## src/rtl/hazard_unit_mc.sv

```systemverilog
// Hazard unit for the 5-stage pipeline: prioritised stall/flush, E-stage operand
// forwarding, long-latency register scoreboard and a saturating stall-cycle counter.
module hazard_unit_mc #(
  parameter int NREG    = 32,
  parameter int REG_AW  = 5,
  parameter int MAX_OUT = 4,
  parameter int CNT_AW  = 3,
  parameter int PERF_W  = 32
) (
  input  logic              clk,
  input  logic              CpuRst,
  input  logic              ICacheMiss,
  input  logic              DCacheMiss,
  input  logic              BranchE,
  input  logic              JalrE,
  input  logic              JalD,
  input  logic [REG_AW-1:0] Rs1D,
  input  logic [REG_AW-1:0] Rs2D,
  input  logic [REG_AW-1:0] Rs1E,
  input  logic [REG_AW-1:0] Rs2E,
  input  logic [REG_AW-1:0] RdE,
  input  logic [REG_AW-1:0] RdM,
  input  logic [REG_AW-1:0] RdW,
  input  logic [1:0]        RegReadD,
  input  logic [1:0]        RegReadE,
  input  logic              MemToRegE,
  input  logic              RegWriteM,
  input  logic              RegWriteW,
  input  logic              LongIssueE,
  input  logic              LongDoneW,
  input  logic [REG_AW-1:0] LongRdW,
  output logic              StallF,
  output logic              FlushF,
  output logic              StallD,
  output logic              FlushD,
  output logic              StallE,
  output logic              FlushE,
  output logic              StallM,
  output logic              FlushM,
  output logic              StallW,
  output logic              FlushW,
  output logic [1:0]        Forward1E,
  output logic [1:0]        Forward2E,
  output logic              SbBusy,
  output logic              SbError,
  output logic [PERF_W-1:0] StallCnt
);

  logic [NREG-1:0]   sb;
  logic [NREG-1:0]   sb_set;
  logic [NREG-1:0]   sb_clr;
  logic [NREG-1:0]   sb_next;
  logic [CNT_AW-1:0] cnt;
  logic              sb_error;
  logic [PERF_W-1:0] stall_cnt;

  logic load_use, sb_raw, waw_full, issue;
  logic s_f, s_d, s_e, s_m, f_d, f_e, f_m, f_w;
  logic [1:0] fwd1, fwd2;

  always_comb begin
    load_use = MemToRegE && (RdE != '0) &&
               ((RegReadD[1] && (RdE == Rs1D)) || (RegReadD[0] && (RdE == Rs2D)));
    sb_raw   = (RegReadD[1] && sb[Rs1D]) || (RegReadD[0] && sb[Rs2D]);
    waw_full = LongIssueE && (sb[RdE] || (cnt == CNT_AW'(MAX_OUT)));
  end

  // Base priority chain, then the I-cache overlay.
  always_comb begin
    s_f = 1'b0; s_d = 1'b0; s_e = 1'b0; s_m = 1'b0;
    f_d = 1'b0; f_e = 1'b0; f_m = 1'b0; f_w = 1'b0;
    if (DCacheMiss) begin
      s_f = 1'b1; s_d = 1'b1; s_e = 1'b1; s_m = 1'b1; f_w = 1'b1;
    end else if (BranchE || JalrE) begin
      f_d = 1'b1; f_e = 1'b1;
    end else if (waw_full) begin
      s_f = 1'b1; s_d = 1'b1; s_e = 1'b1; f_m = 1'b1;
    end else if (load_use || sb_raw) begin
      s_f = 1'b1; s_d = 1'b1; f_e = 1'b1;
    end else if (JalD) begin
      f_d = 1'b1;
    end
    if (ICacheMiss && !DCacheMiss) begin
      s_f = 1'b1;
      if (!s_d) f_d = 1'b1;
    end
  end

  always_comb begin
    fwd1 = 2'b00;
    if (RegReadE[1] && RegWriteM && (RdM != '0) && (RdM == Rs1E))      fwd1 = 2'b10;
    else if (RegReadE[1] && RegWriteW && (RdW != '0) && (RdW == Rs1E)) fwd1 = 2'b01;
    fwd2 = 2'b00;
    if (RegReadE[0] && RegWriteM && (RdM != '0) && (RdM == Rs2E))      fwd2 = 2'b10;
    else if (RegReadE[0] && RegWriteW && (RdW != '0) && (RdW == Rs2E)) fwd2 = 2'b01;
  end

  // Reset forces every stage register to flush regardless of hazards.
  always_comb begin
    StallF    = CpuRst ? 1'b0 : s_f;
    StallD    = CpuRst ? 1'b0 : s_d;
    StallE    = CpuRst ? 1'b0 : s_e;
    StallM    = CpuRst ? 1'b0 : s_m;
    StallW    = 1'b0;
    FlushF    = CpuRst;
    FlushD    = CpuRst ? 1'b1 : f_d;
    FlushE    = CpuRst ? 1'b1 : f_e;
    FlushM    = CpuRst ? 1'b1 : f_m;
    FlushW    = CpuRst ? 1'b1 : f_w;
    Forward1E = CpuRst ? 2'b00 : fwd1;
    Forward2E = CpuRst ? 2'b00 : fwd2;
  end

  // An issue with RdE==0 is counted but never marks the scoreboard.
  always_comb begin
    issue   = LongIssueE && !s_e && !f_e;
    sb_set  = (issue && (RdE != '0)) ? (NREG'(1) << RdE) : '0;
    sb_clr  = (LongDoneW && (LongRdW != '0)) ? (NREG'(1) << LongRdW) : '0;
    sb_next = (sb & ~sb_clr) | sb_set;
    sb_next[0] = 1'b0;
  end

  always_ff @(posedge clk or posedge CpuRst) begin
    if (CpuRst) begin
      sb        <= '0;
      cnt       <= '0;
      sb_error  <= 1'b0;
      stall_cnt <= '0;
    end else begin
      sb <= sb_next;
      if (issue && !LongDoneW)
        cnt <= cnt + CNT_AW'(1);
      else if (LongDoneW && !issue && (cnt != '0))
        cnt <= cnt - CNT_AW'(1);
      if (LongDoneW && (cnt == '0))
        sb_error <= 1'b1;
      if (s_f && (stall_cnt != '1))
        stall_cnt <= stall_cnt + PERF_W'(1);
    end
  end

  assign SbBusy   = |sb;
  assign SbError  = sb_error;
  assign StallCnt = stall_cnt;

endmodule

```

## config.mk

```make
export PLATFORM = ihp-sg13g2
export DESIGN_NAME = hazard_unit_mc
export DESIGN_NICKNAME = d
export VERILOG_FILES = /design/src/rtl/hazard_unit_mc.sv
export SDC_FILE = /design/constraint.sdc
export NUM_CORES = 1
export LEC_CHECK = 0
export BUFFER_PORTS_ARGS = -buffer_cell sg13g2_buf_2
export CAP_MARGIN = 15
export CORE_MARGIN = 20
export CORE_UTILIZATION = 30
export CTS_BUF_LIST = sg13g2_buf_16
export CTS_CLUSTER_DIAMETER = 200
export DETAILED_ROUTE_END_ITERATION = 8
export PLACE_DENSITY = 0.46
export SYNTH_ARGS = -nofsm -noshare
export SYNTH_HDL_FRONTEND = slang
export SYNTH_SLANG_ARGS = --single-unit
```

## constraint.sdc

```tcl
create_clock -name clk -period 7.4 [get_ports clk]
set_input_delay 1.48 -clock clk [delete_from_list [all_inputs] [get_ports clk]]
set_output_delay 1.48 -clock clk [all_outputs]
set_load 0.05 [all_outputs]
```

==> metrics.md, run 1 <==
| Metric | Value |
|---|---|
| Status | complete, but fails checks |
| Failing checks | max-fanout violations |
| Clk pin slew, worst setup/hold paths | 0.02 ns |
| Tmin final | 4.75 ns |
| First-pass DRT Iterations | 4 |
| Total Wirelength | 22.2 mm |
| Max Fclk | 0.210 GHz |
| Most common library cells after synthesis | o21ai_1 (74), dfrbpq_1 (67), xor2_1 (51), a21oi_1 (32), mux2_1 (30) |
| Metal3 routed WL | 10.2 mm |
| Register area share after synthesis | 0.367 |
| Sink Count | 67 |
| Vias in the first global route | between 4,000 and 5,000 |
| TritonCTS clock tree | done |
| Syn Nets | about 600 |
| Fin util | 0.365 |
| Post-synthesis mux area share | 0.116 |
| Xor/xnor share of the synthesized area | 0.0942 |
| Worst hold path class | reg2reg |
| DPL Wire Length | roughly 18 mm |
| Most common cell in the synthesized netlist | o21ai_1 |
| Synthesized area per cell | about 16 sq um |
| Prevailing post-synth register cell | dfrbpq_1 |
| Final Hold Viols | 0 |
| Setup TNS | 0 ns |
| Fin crit share | 0.642 |
| DRC | 0 |
| ANT cells | 0 |
| RSZ-0062 raised after global routing | no |
| PD cells | 135 nW/um^2 |
| Via density | 6.70 |
| Total GRT Usage | 0.0654 |
| Die area | 45,200 sq um |
| Metal4 routed WL | slightly below 400 um |
| CP Class | in2out |
| Final Net Count | between 700 and 800 |
| CTS Root Cell | buf_16 |
| Tap cells | 0 |
| Area share of and/or/nand/nor cells after synthesis | 0.214 |
| Transition time of the tightest slew-check pin | between 0.4 and 0.5 ns |
| Post-CTS Setup Bufs | 0 |
| Pleak | ~1200 nW |
| Worst skew pair latency | 0.22 ns |
| # hold bufs at CTS | 0 |
| Endpoints failing setup | 0 |
| Main combinational cell family by area after synthesis | simple AND/OR/NAND/NOR gates |
| Post-synth top area cell | dfrbpq_1 |
| Synth Register Bits | 67 |
| CP Data Required Time | ~5.9 ns |
| Number of routed nets with antenna violations | 0 |
| VDD IR-drop max | about 1.4 mV |
| Width of the die | about 210 um |
| Die Height | about 210 um |
| Syn. warnings | 1 |
| Number of antenna violations at the first check in global routing | 0 |
| Routed via count | roughly 4,600 |
| Crit path launch type | input pin |
| Final Skew | between 0.009 and 0.01 ns |
| Synth top area share | 0.367 |
| Largest net degree at the start of global routing | 17 |
| Drt initial violations | approximately 170 |
| GPL Wtd Cong | about 0.54 |
| Synth top area cells | dfrbpq_1 (37%), xor2_1 (8.3%), o21ai_1 (7.5%) |
| Max-fanout violation count | 1 |
| Max Cap Viol | 0 |
| PortBufs | about 100 |
| Mapped Cells | roughly 550 |
| CTS resizes | 0 |
| Worst EP arrival | 3.27 ns |
| P&R area growth vs syn | 17.0% |
| Post-synthesis compound-gate area fraction | 0.140 |
| DRT Metal2 WL | ~12 mm |
| IO Pins | between 100 and 150 |
| Yosys cell types | 36 |
| CP Capture Type | primary output |
| Core footprint | 28,700 sq um |
| First-pass GRT wire length | between 30 and 40 mm |
| Post-synthesis cell area | roughly 9000 sq um |
| Worst slew margin | 0.836 |
| WL/cell | about 33 um |
| CP Max Fanout | 8 |
| CTS H-Tree Depth | 4 |
| Total CTS buffers | 17 |
| Initial Util | 0.312 |
| Grt total ovfl | 0 |
| Max Slew Vio Count | 0 |
| Num rows | 44 |
| Clk buf depth | 2 |
| Share of cells above drive strength 1 | 0.184 |
| Flop2flop setup slack | 5.18 ns |
[placed cells by master, fill, tap and decap left out, types with 7 or more instances in the layout]
| cell type | Yosys | final |
|---|---|---|
| buf_2 | 8 | 102 |
| o21ai_1 | 74 | 74 |
| dfrbpq_1 | 67 | 67 |
| xor2_1 | 51 | 51 |
| buf_1 | 17 | 39 |
| a21oi_1 | 32 | 32 |
| mux2_1 | 30 | 30 |
| inv_1 | 12 | 25 |
| nand3_1 | 25 | 25 |
| nand2_1 | 23 | 23 |
| nor2_1 | 23 | 23 |
| nand2b_1 | 19 | 19 |
| nor4_1 | 18 | 18 |
| nand4_1 | 17 | 17 |
| buf_16 | 0 | 17 |
| and2_1 | 15 | 15 |
| nor3_1 | 14 | 14 |
| mux4_1 | 13 | 13 |
| nor2b_1 | 11 | 11 |
| a221oi_1 | 10 | 10 |
| a21o_1 | 8 | 8 |
| or2_1 | 8 | 8 |
| xnor2_1 | 7 | 7 |
| and3_1 | 7 | 7 |
[logic make-up after synthesis]
family | count (synthesis)
DFF | 67
and+or+nand+nor | 199
other | 1
xor gates and xnor gates | 58
buffers and inverters | 57
AOI/OAI and AO/OA | 128
muxes | 43
[worst max-delay path, cell delays in order]
cell and delay [ns]:
buf_2 0.07, buf_1 0.19, buf_1 0.24, mux4_1 0.27, mux2_1 0.12, mux4_1 0.22
nor2b_1 0.09, nor3_2 0.18, nor2b_2 0.17, a21oi_1 0.07, buf_2 0.17
[where the power goes]
group / switching, mW / internal, mW
sequential: 0.0547 / 0.574
clock: 0.137 / 0.336
combinational: 0.193 / 0.118
[state kept, by name, indices dropped and copies added, names as in the netlist]
register and flops:
sb 31, StallCnt 32, SbError 1, cnt 3
[per-stage QoR]
step / power (mW) / setup slack, ns / instances / hold slack, ns / cell area, sq um
3_3_place_gp: 0.945 / 2.69 / 649 / 0.279 / 9610
4_1_cts: 1.43 / 2.64 / 679 / 0.289 / 10500
3_5_place_dp: 0.946 / 2.64 / 649 / 0.280 / 9610
2_1_floorplan: 0.848 / 2.45 / 553 / 0.293 / 8940
6_report: 1.41 / 2.65 / 679 / 0.281 / 10500
5_1_grt: 1.47 / 2.52 / 679 / 0.300 / 10500
[worst paths after layout]
kind | startpoint | to | depth (start not counted)
setup reg to reg | sb[1] | sb[15] | 9
setup / recovery | RdE[1] | StallF | 11
max in group asynchronous | CpuRst | sb[20] | 6
hold / removal | StallCnt[28] | StallCnt[28] | 1
min in group asynchronous | CpuRst | StallCnt[30] | 2
hold reg to reg | StallCnt[28] | StallCnt[28] | 1
[per-layer routing]
layer / GRT usage / vias to the layer above / part of all wire
Metal1: - / 2299 / -
Metal2: 0.158 / 2162 / 0.52
Metal3: 0.108 / 89 / 0.46
Metal4: 0.000395 / 0 / 0.018
Metal5: 0 / - / 0
[final cells by class]
| type | instances | area [sq um] |
|---|---|---|
| Fill cell | 1860 | 18200 |
| Multi-Input combinational cell | 428 | 5050 |
| Sequential cell | 67 | 3280 |
| Timing Repair Buffer | 141 | 1210 |
| Clock buffer | 17 | 771 |
| Clock inverter | 13 | 70.8 |
| Inverter | 12 | 65.3 |
| Tie cell | 1 | 7.26 |
(Power assumes the default switching activity.)
==> run 2: changes to the inputs <==
- clock period: 7.4 -> 4.78 ns (I/O delays scaled with it)
==> metrics.md, run 2 (same netlist as run 1, synthesis figures left out) <==
| Metric | Value |
|---|---|
| First-pass GRT wire length | 33.8 mm (+1.1%) |
| Clk buf depth | 2 (unchanged) |
| PD cells | 209 nW/um^2 (+54%) |
| Hold path cells | 1 (unchanged) |
| PortBufs | 102 (unchanged) |
| Max incr delay on CP | 0.27 ns (about the same) |
| Flop2flop setup slack | 2.54 ns (-2.64 ns) |
| CTS resizes | 0 (unchanged) |
| Fin util | 0.365 (unchanged) |
| Final Net Count | 724 (unchanged) |
| Worst path top cell family by delay | buffers and inverters |
| Initial Util | 0.312 (unchanged) |
| Final Hold Viols | 0 (unchanged) |
| Pleak | 1200 nW (+0.27%) |
| Status | complete, but fails checks |
| Endpoints failing setup | 0 (unchanged) |
| Via density | 6.59 (-1.6%) |
| Slowest cell on crit path | mux4_1 |
| RSZ-0062 raised after global routing | no |
| Number of routed nets with antenna violations | 0 (unchanged) |
| Largest net degree at the start of global routing | 17 (unchanged) |
| Num rows | 44 (unchanged) |
| GPL Wtd Cong | 0.544 (unchanged) |
| Drt initial violations | 201 (+18%) |
| Max Fclk | around 0.27 GHz |
| Clk pin slew, worst setup/hold paths | 0.02 ns (about the same) |
| Core footprint | 28,700 sq um (unchanged) |
| Worst EP arrival | 2.74 ns (-0.53 ns) |
| Tap cells | 0 (unchanged) |
| CP Cell Sequence | buf_2 > buf_1 > buf_1 > mux4_1 > mux2_1 > mux4_1 > nor2b_1 > nor3_2 > nor2b_2 > a21oi_1 > buf_2 |
| VDD IR-drop max | 1.43 mV (+0.25%) |
| CTS Root Cell | buf_16 |
| ANT cells | 0 (unchanged) |
| Worst skew pair latency | 0.22 ns (about the same) |
| Crit path launch type | input pin |
| IO Pins | 104 (unchanged) |
| Hold Crit Endpoint | StallCnt[27] |
| Buf+Inv Stages, Crit Path | 4 (unchanged) |
| Worst slew margin | 0.835 (about the same) |
| Transition time of the tightest slew-check pin | 0.413 ns (+0.00110 ns) |
| CTS H-Tree Depth | 4 (unchanged) |
| Fin crit share | 0.772 |
| Tmin final | ~3.7 ns |
| CP Capture Type | primary output |
| DPL Wire Length | 17.8 mm (+0.25%) |
| # hold bufs at CTS | 0 (unchanged) |
| Max Cap Viol | 0 (unchanged) |
| WL/cell | 32.5 um (-0.74%) |
| TritonCTS clock tree | done |
| WP depth | 11 (unchanged) |
| Sink Count | 67 (unchanged) |
| CP Max Fanout | 8 (unchanged) |
| Worst hold path class | reg2reg |
| Max-fanout violation count | 1 (unchanged) |
| Final Skew | 0.00783 ns (-0.00164 ns) |
| Failing checks | max-fanout violations |
| Vias in the first global route | 4,786 (+1.0%) |
| Dpl ws | 1.06 ns (-1.58 ns) |
| Commonest non-fill, non-tap cell in the layout | buf_2 |
| CP Class | in2out |
| CP Data Required Time | 3.82 ns (-2.10 ns) |
| Crit Reg-Reg Startpoint | sb[3] |
| P&R area growth vs syn | 17.0% (unchanged) |
| Total GRT Usage | 0.0663 (+0.000842) |
| Die Height | 213 um (unchanged) |
| Register-to-Register Path Depth | 9 (unchanged) |
| Setup slack after layout | 1.09 ns (-1.56 ns) |
| Hold_sp | StallCnt[27] |
| Grt total ovfl | 0 (unchanged) |
| Width of the die | 213 um (unchanged) |
| Routed via count | 4,476 (-1.6%) |
| FF-to-FF End | sb[29] |
| Flip-flop count of the largest register after layout | 32 (unchanged) |
| First-pass DRT Iterations | 4 (unchanged) |
| Post-CTS Setup Bufs | 0 (unchanged) |
| Die area | 45,200 sq um (unchanged) |
| Share of cells above drive strength 1 | 0.184 (unchanged) |
| Total CTS buffers | 17 (unchanged) |
| Number of antenna violations at the first check in global routing | 0 (unchanged) |
| DRC | 0 (unchanged) |
| Commonest non-fill, non-tap cells in the layout | buf_2 (102), o21ai_1 (74), dfrbpq_1 (67), xor2_1 (51), buf_1 (39) |
| Max Slew Vio Count | 0 (unchanged) |
| Total Wirelength | 22.1 mm (-0.74%) |
| Setup TNS | 0 ns (unchanged) |
-- run 2: area by class of cell --
class | instances | area (sq um)
Multi-Input combinational cell | 428 | 5050
Clock buffer | 17 | 771
Inverter | 12 | 65.3
Fill cell | 1842 | 18200
Sequential cell | 67 | 3280
Clock inverter | 13 | 70.8
Tie cell | 1 | 7.26
Timing Repair Buffer | 141 | 1210
-- run 2: worst max path at each step --
stage | from | endpoint | slack, ns
after floorplan | CpuRst | Forward2E[0] | 0.88
after global placement | RdE[1] | StallF | 1.11
after detailed placement | RdE[1] | StallF | 1.06
after CTS | RdE[1] | StallF | 1.07
after global routing | RdE[1] | StallF | 0.94
final | RdE[1] | StallF | 1.09
-- run 2: metal layers --
layer   global-route usage  wire length, um
Metal3               0.111            10300
Metal2               0.159            11400
Metal4                   0              438
Metal5                   0                0
-- run 2: report_power, final --
part / switching [mW] / internal [mW]
Combinational: 0.298 / 0.183
Clock: 0.209 / 0.520
Sequential: 0.0845 / 0.889
Total: 0.592 / 1.59
-- run 2: per-stage QoR --
step	power, mW	area [sq um]	hold WS (ns)	std cells
finish	2.18	10500	0.282	679
global route	2.28	10500	0.303	679
CTS	2.20	10500	0.286	679
detailed placement	1.46	9610	0.276	649
global placement	1.46	9610	0.279	649
floorplan	1.31	8940	0.293	553
==> run 3: changes to the inputs <==
- ABC_AREA: unset -> 1
- PLACE_DENSITY: 0.46 -> 0.48
- clock period: 4.78 -> 3.3 ns (I/O delays scaled with it)
==> metrics.md, run 3 <==
| Metric | Value |
|---|---|
| FF/Latch Area | 3280 sq um (unchanged) |
| WL/cell | 29.1 um (-10%) |
| Combinational power share | 0.153 (-0.067) |
| Most common library cells after synthesis | nand2_1 (144), o21ai_1 (94), dfrbpq_1 (67), inv_1 (67), nand3_1 (55) |
| CP Capture Type | primary output |
| Num rows | 44 (unchanged) |
| Total GRT Usage | 0.0726 (+0.00629) |
| Clk buf depth | 2 (unchanged) |
| Dpl ws | 0.366 ns (-0.695 ns) |
| Most common cell in the synthesized netlist | nand2_1 |
| CP Cell Sequence | buf_2 > inv_1 > buf_1 > o21ai_1 > a21oi_1 > nor3_1 > o21ai_1 > nand3_1 > nand3_1 > and3_1 > o21ai_1 > nor2_1 > nor2_1 > buf_2 |
| Max Slew Vio Count | 0 (unchanged) |
| Buf+Inv Stages, Crit Path | 4 (unchanged) |
| ANT cells | 0 (unchanged) |
| Syn. warnings | 1 (unchanged) |
| Footprint of the multi-input gates | 4790 sq um (-5.1%) |
| CP Max Fanout | 8 (unchanged) |
| Register area share after synthesis | 0.373 (+0.00610) |
| Width of the die | 211 um (-0.66%) |
| Synth top area share | 0.373 (+0.00610) |
| Yosys cell types | 28 (-22%) |
| PortBufs | 102 (unchanged) |
| Die Height | 211 um (-0.66%) |
| Final Net Count | 882 (+22%) |
| Routed via count | 5,222 (+17%) |
| Transition time of the tightest slew-check pin | 0.362 ns (-0.0508 ns) |
| Final Hold Viols | 0 (unchanged) |
| Max Cap Viol | 0 (unchanged) |
| DRC | 0 (unchanged) |
| Number of routed nets with antenna violations | 0 (unchanged) |
| First-pass GRT wire length | 37.2 mm (+10%) |
| Flip-flop count of the largest register after layout | 32 (unchanged) |
| Synth top area cells | dfrbpq_1 (37%), nand2_1 (12%), o21ai_1 (9.7%) |
| Commonest non-fill, non-tap cells in the layout | nand2_1 (144), buf_2 (103), o21ai_1 (94), inv_1 (79), dfrbpq_1 (67) |
| Slowest cell on crit path | nor2_1 |
| Worst slew margin | 0.855 (+0.0203) |
| PD cells | 259 nW/um^2 (+24%) |
| Prevailing post-synth register cell | dfrbpq_1 |
| Final Skew | 0.00692 ns (-0.000911 ns) |
| Register share of total power | 0.462 (+0.016) |
| Int Pwr | 2.11 mW (+32%) |
| Max incr delay on CP | 0.20 ns (-0.07 ns) |
| Initial Util | 0.309 (-0.00248) |
| Max Fclk | approximately 0.34 GHz |
| Vias in the first global route | 5,367 (+12%) |
| Pleak | 1150 nW (-3.7%) |
| Post-synthesis cell area | 8790 sq um (-1.6%) |
| Via density | 6.24 (-5.4%) |
| Worst EP arrival | 2.29 ns (-0.45 ns) |
| Clock network power share | 0.385 (+0.051) |
| CTS resizes | 0 (unchanged) |
| Clk pin slew, worst setup/hold paths | 0.02 ns (about the same) |
| Grt total ovfl | 0 (unchanged) |
| Fillers | 1,929 (+4.7%) |
| CP Class | in2out |
| Endpoints failing setup | 0 (unchanged) |
| Synthesized area per cell | 12.6 sq um (-22%) |
| Mapped Cells | 696 (+26%) |
| Number of antenna violations at the first check in global routing | 0 (unchanged) |
| Commonest non-fill, non-tap cell in the layout | nand2_1 |
| Fin crit share | 0.895 |
| Sw frac | 0.232 (-0.0386) |
| Worst path top cell family by delay | simple AND/OR/NAND/NOR gates |
| CP dominant cell by count | o21ai_1 |
| # hold bufs at CTS | 0 (unchanged) |
| Total CTS buffers | 17 (unchanged) |
| Post-CTS Setup Bufs | 0 (unchanged) |
| Core footprint | 28,400 sq um (-0.84%) |
| P&R area growth vs syn | 20.5% |
| RSZ-0062 raised after global routing | no |
| Max-fanout violation count | 1 (unchanged) |
| Tmin final | 2.95 ns |
| Setup slack after layout | 0.346 ns (-0.743 ns) |
| Setup TNS | 0 ns (unchanged) |
| CTS H-Tree Depth | 4 (unchanged) |
| Syn Nets | 752 (+23%) |
| DPL Wire Length | 19.5 mm (+9.5%) |
| Total Wirelength | 24.4 mm (+10%) |
| Largest net degree at the start of global routing | 17 (unchanged) |
| Switching pwr | 637 uW (+7.7%) |
| GPL Wtd Cong | 0.584 (+7.5%) |
| TritonCTS clock tree | done |
| Post-synth top area cell | dfrbpq_1 |
| Share of cells above drive strength 1 | 0.154 (-0.0300) |
| Crit path launch type | input pin |
| CP Data Required Time | 2.64 ns (-1.18 ns) |
| Tap cells | 0 (unchanged) |
| Sink Count | 67 (unchanged) |
| Worst skew pair latency | 0.21 ns (about the same) |
| VDD IR-drop max | 8.42 mV (+490%) |
| Worst hold path class | reg2reg |
| Die area | 44,600 sq um (-1.3%) |
| Failing checks | max-fanout violations |
| First-pass DRT Iterations | 4 (unchanged) |
| IO Pins | 104 (unchanged) |
| Status | complete, but fails checks |
| CTS Root Cell | buf_16 |
| Drt initial violations | 307 (+53%) |
| Synth Register Bits | 67 (unchanged) |
run 3: changes by cell type after synthesis, sizes merged, moves of 18 or more:
cell	change
a22oi	+19
inv	+55
mux2	-29
nand2	+123
nand3	+30
o21ai	+20
xnor2	+18
xor2	-37
run 3: through the flow:
step           power, mW  utilization  cell area (sq um)  instances  hold WS (ns)
2_1_floorplan       1.54            -               8790        696         0.267
3_3_place_gp        1.70        0.343               9750        807         0.281
3_5_place_dp        1.70        0.343               9750        807         0.287
4_1_cts             2.76        0.373              10600        837         0.293
5_1_grt             2.84        0.373              10600        837         0.305
6_report            2.74        0.373              10600        837         0.290
run 3: worst paths after layout:
check / start / end / slack, ns / cells past startpoint
worst max-delay path: Rs1D[2] / StallF / 0.35 / 14
worst min-delay path: cnt[0] / cnt[0] / 0.29 / 1
worst max register to register: StallCnt[0] / StallCnt[30] / 0.48 / 16
worst min register to register: cnt[0] / cnt[0] / 0.29 / 1
max in group asynchronous: CpuRst / sb[28] / 1.57 / 6
min in group asynchronous: CpuRst / SbError / 0.78 / 2
run 3: power groups by stage:
stage	logic [mW]	registers (mW)	clock network, mW
floorplan	0.230	1.31	0
global placement	0.418	1.28	0
detailed placement	0.419	1.28	0
CTS	0.421	1.27	1.07
global route	0.461	1.28	1.10
finish	0.420	1.27	1.06
run 3: routing by layer:
layer / wire length (um) / global-route usage / vias up
Metal1: - / - / 2671
Metal2: 11200 / 0.162 / 2380
Metal3: 12200 / 0.129 / 153
Metal4: 909 / 0.00179 / 18
Metal5: 138 / 0.000700 / -
run 3: kinds of logic (layout without fill, tap and decap cells):
logic type | after synthesis | in the layout | synth area share
mux | 1 | 1 | 0.00206
flops | 67 | 67 | 0.373
simple gates | 315 | 315 | 0.303
other cells | 1 | 1 | 0.000826
buf+inv | 109 | 250 | 0.0805
xor+xnor | 39 | 39 | 0.0644
compound gates | 164 | 164 | 0.176
run 3: area by class of cell:
cell class / count / area share
clock buffers: 17 / 0.0728
clock inverters: 13 / 0.00668
inverters: 67 / 0.0346
multi-input cells: 519 / 0.453
flip-flops and latches: 67 / 0.310
tie cells: 1 / 0.000685
repair buffers: 153 / 0.123
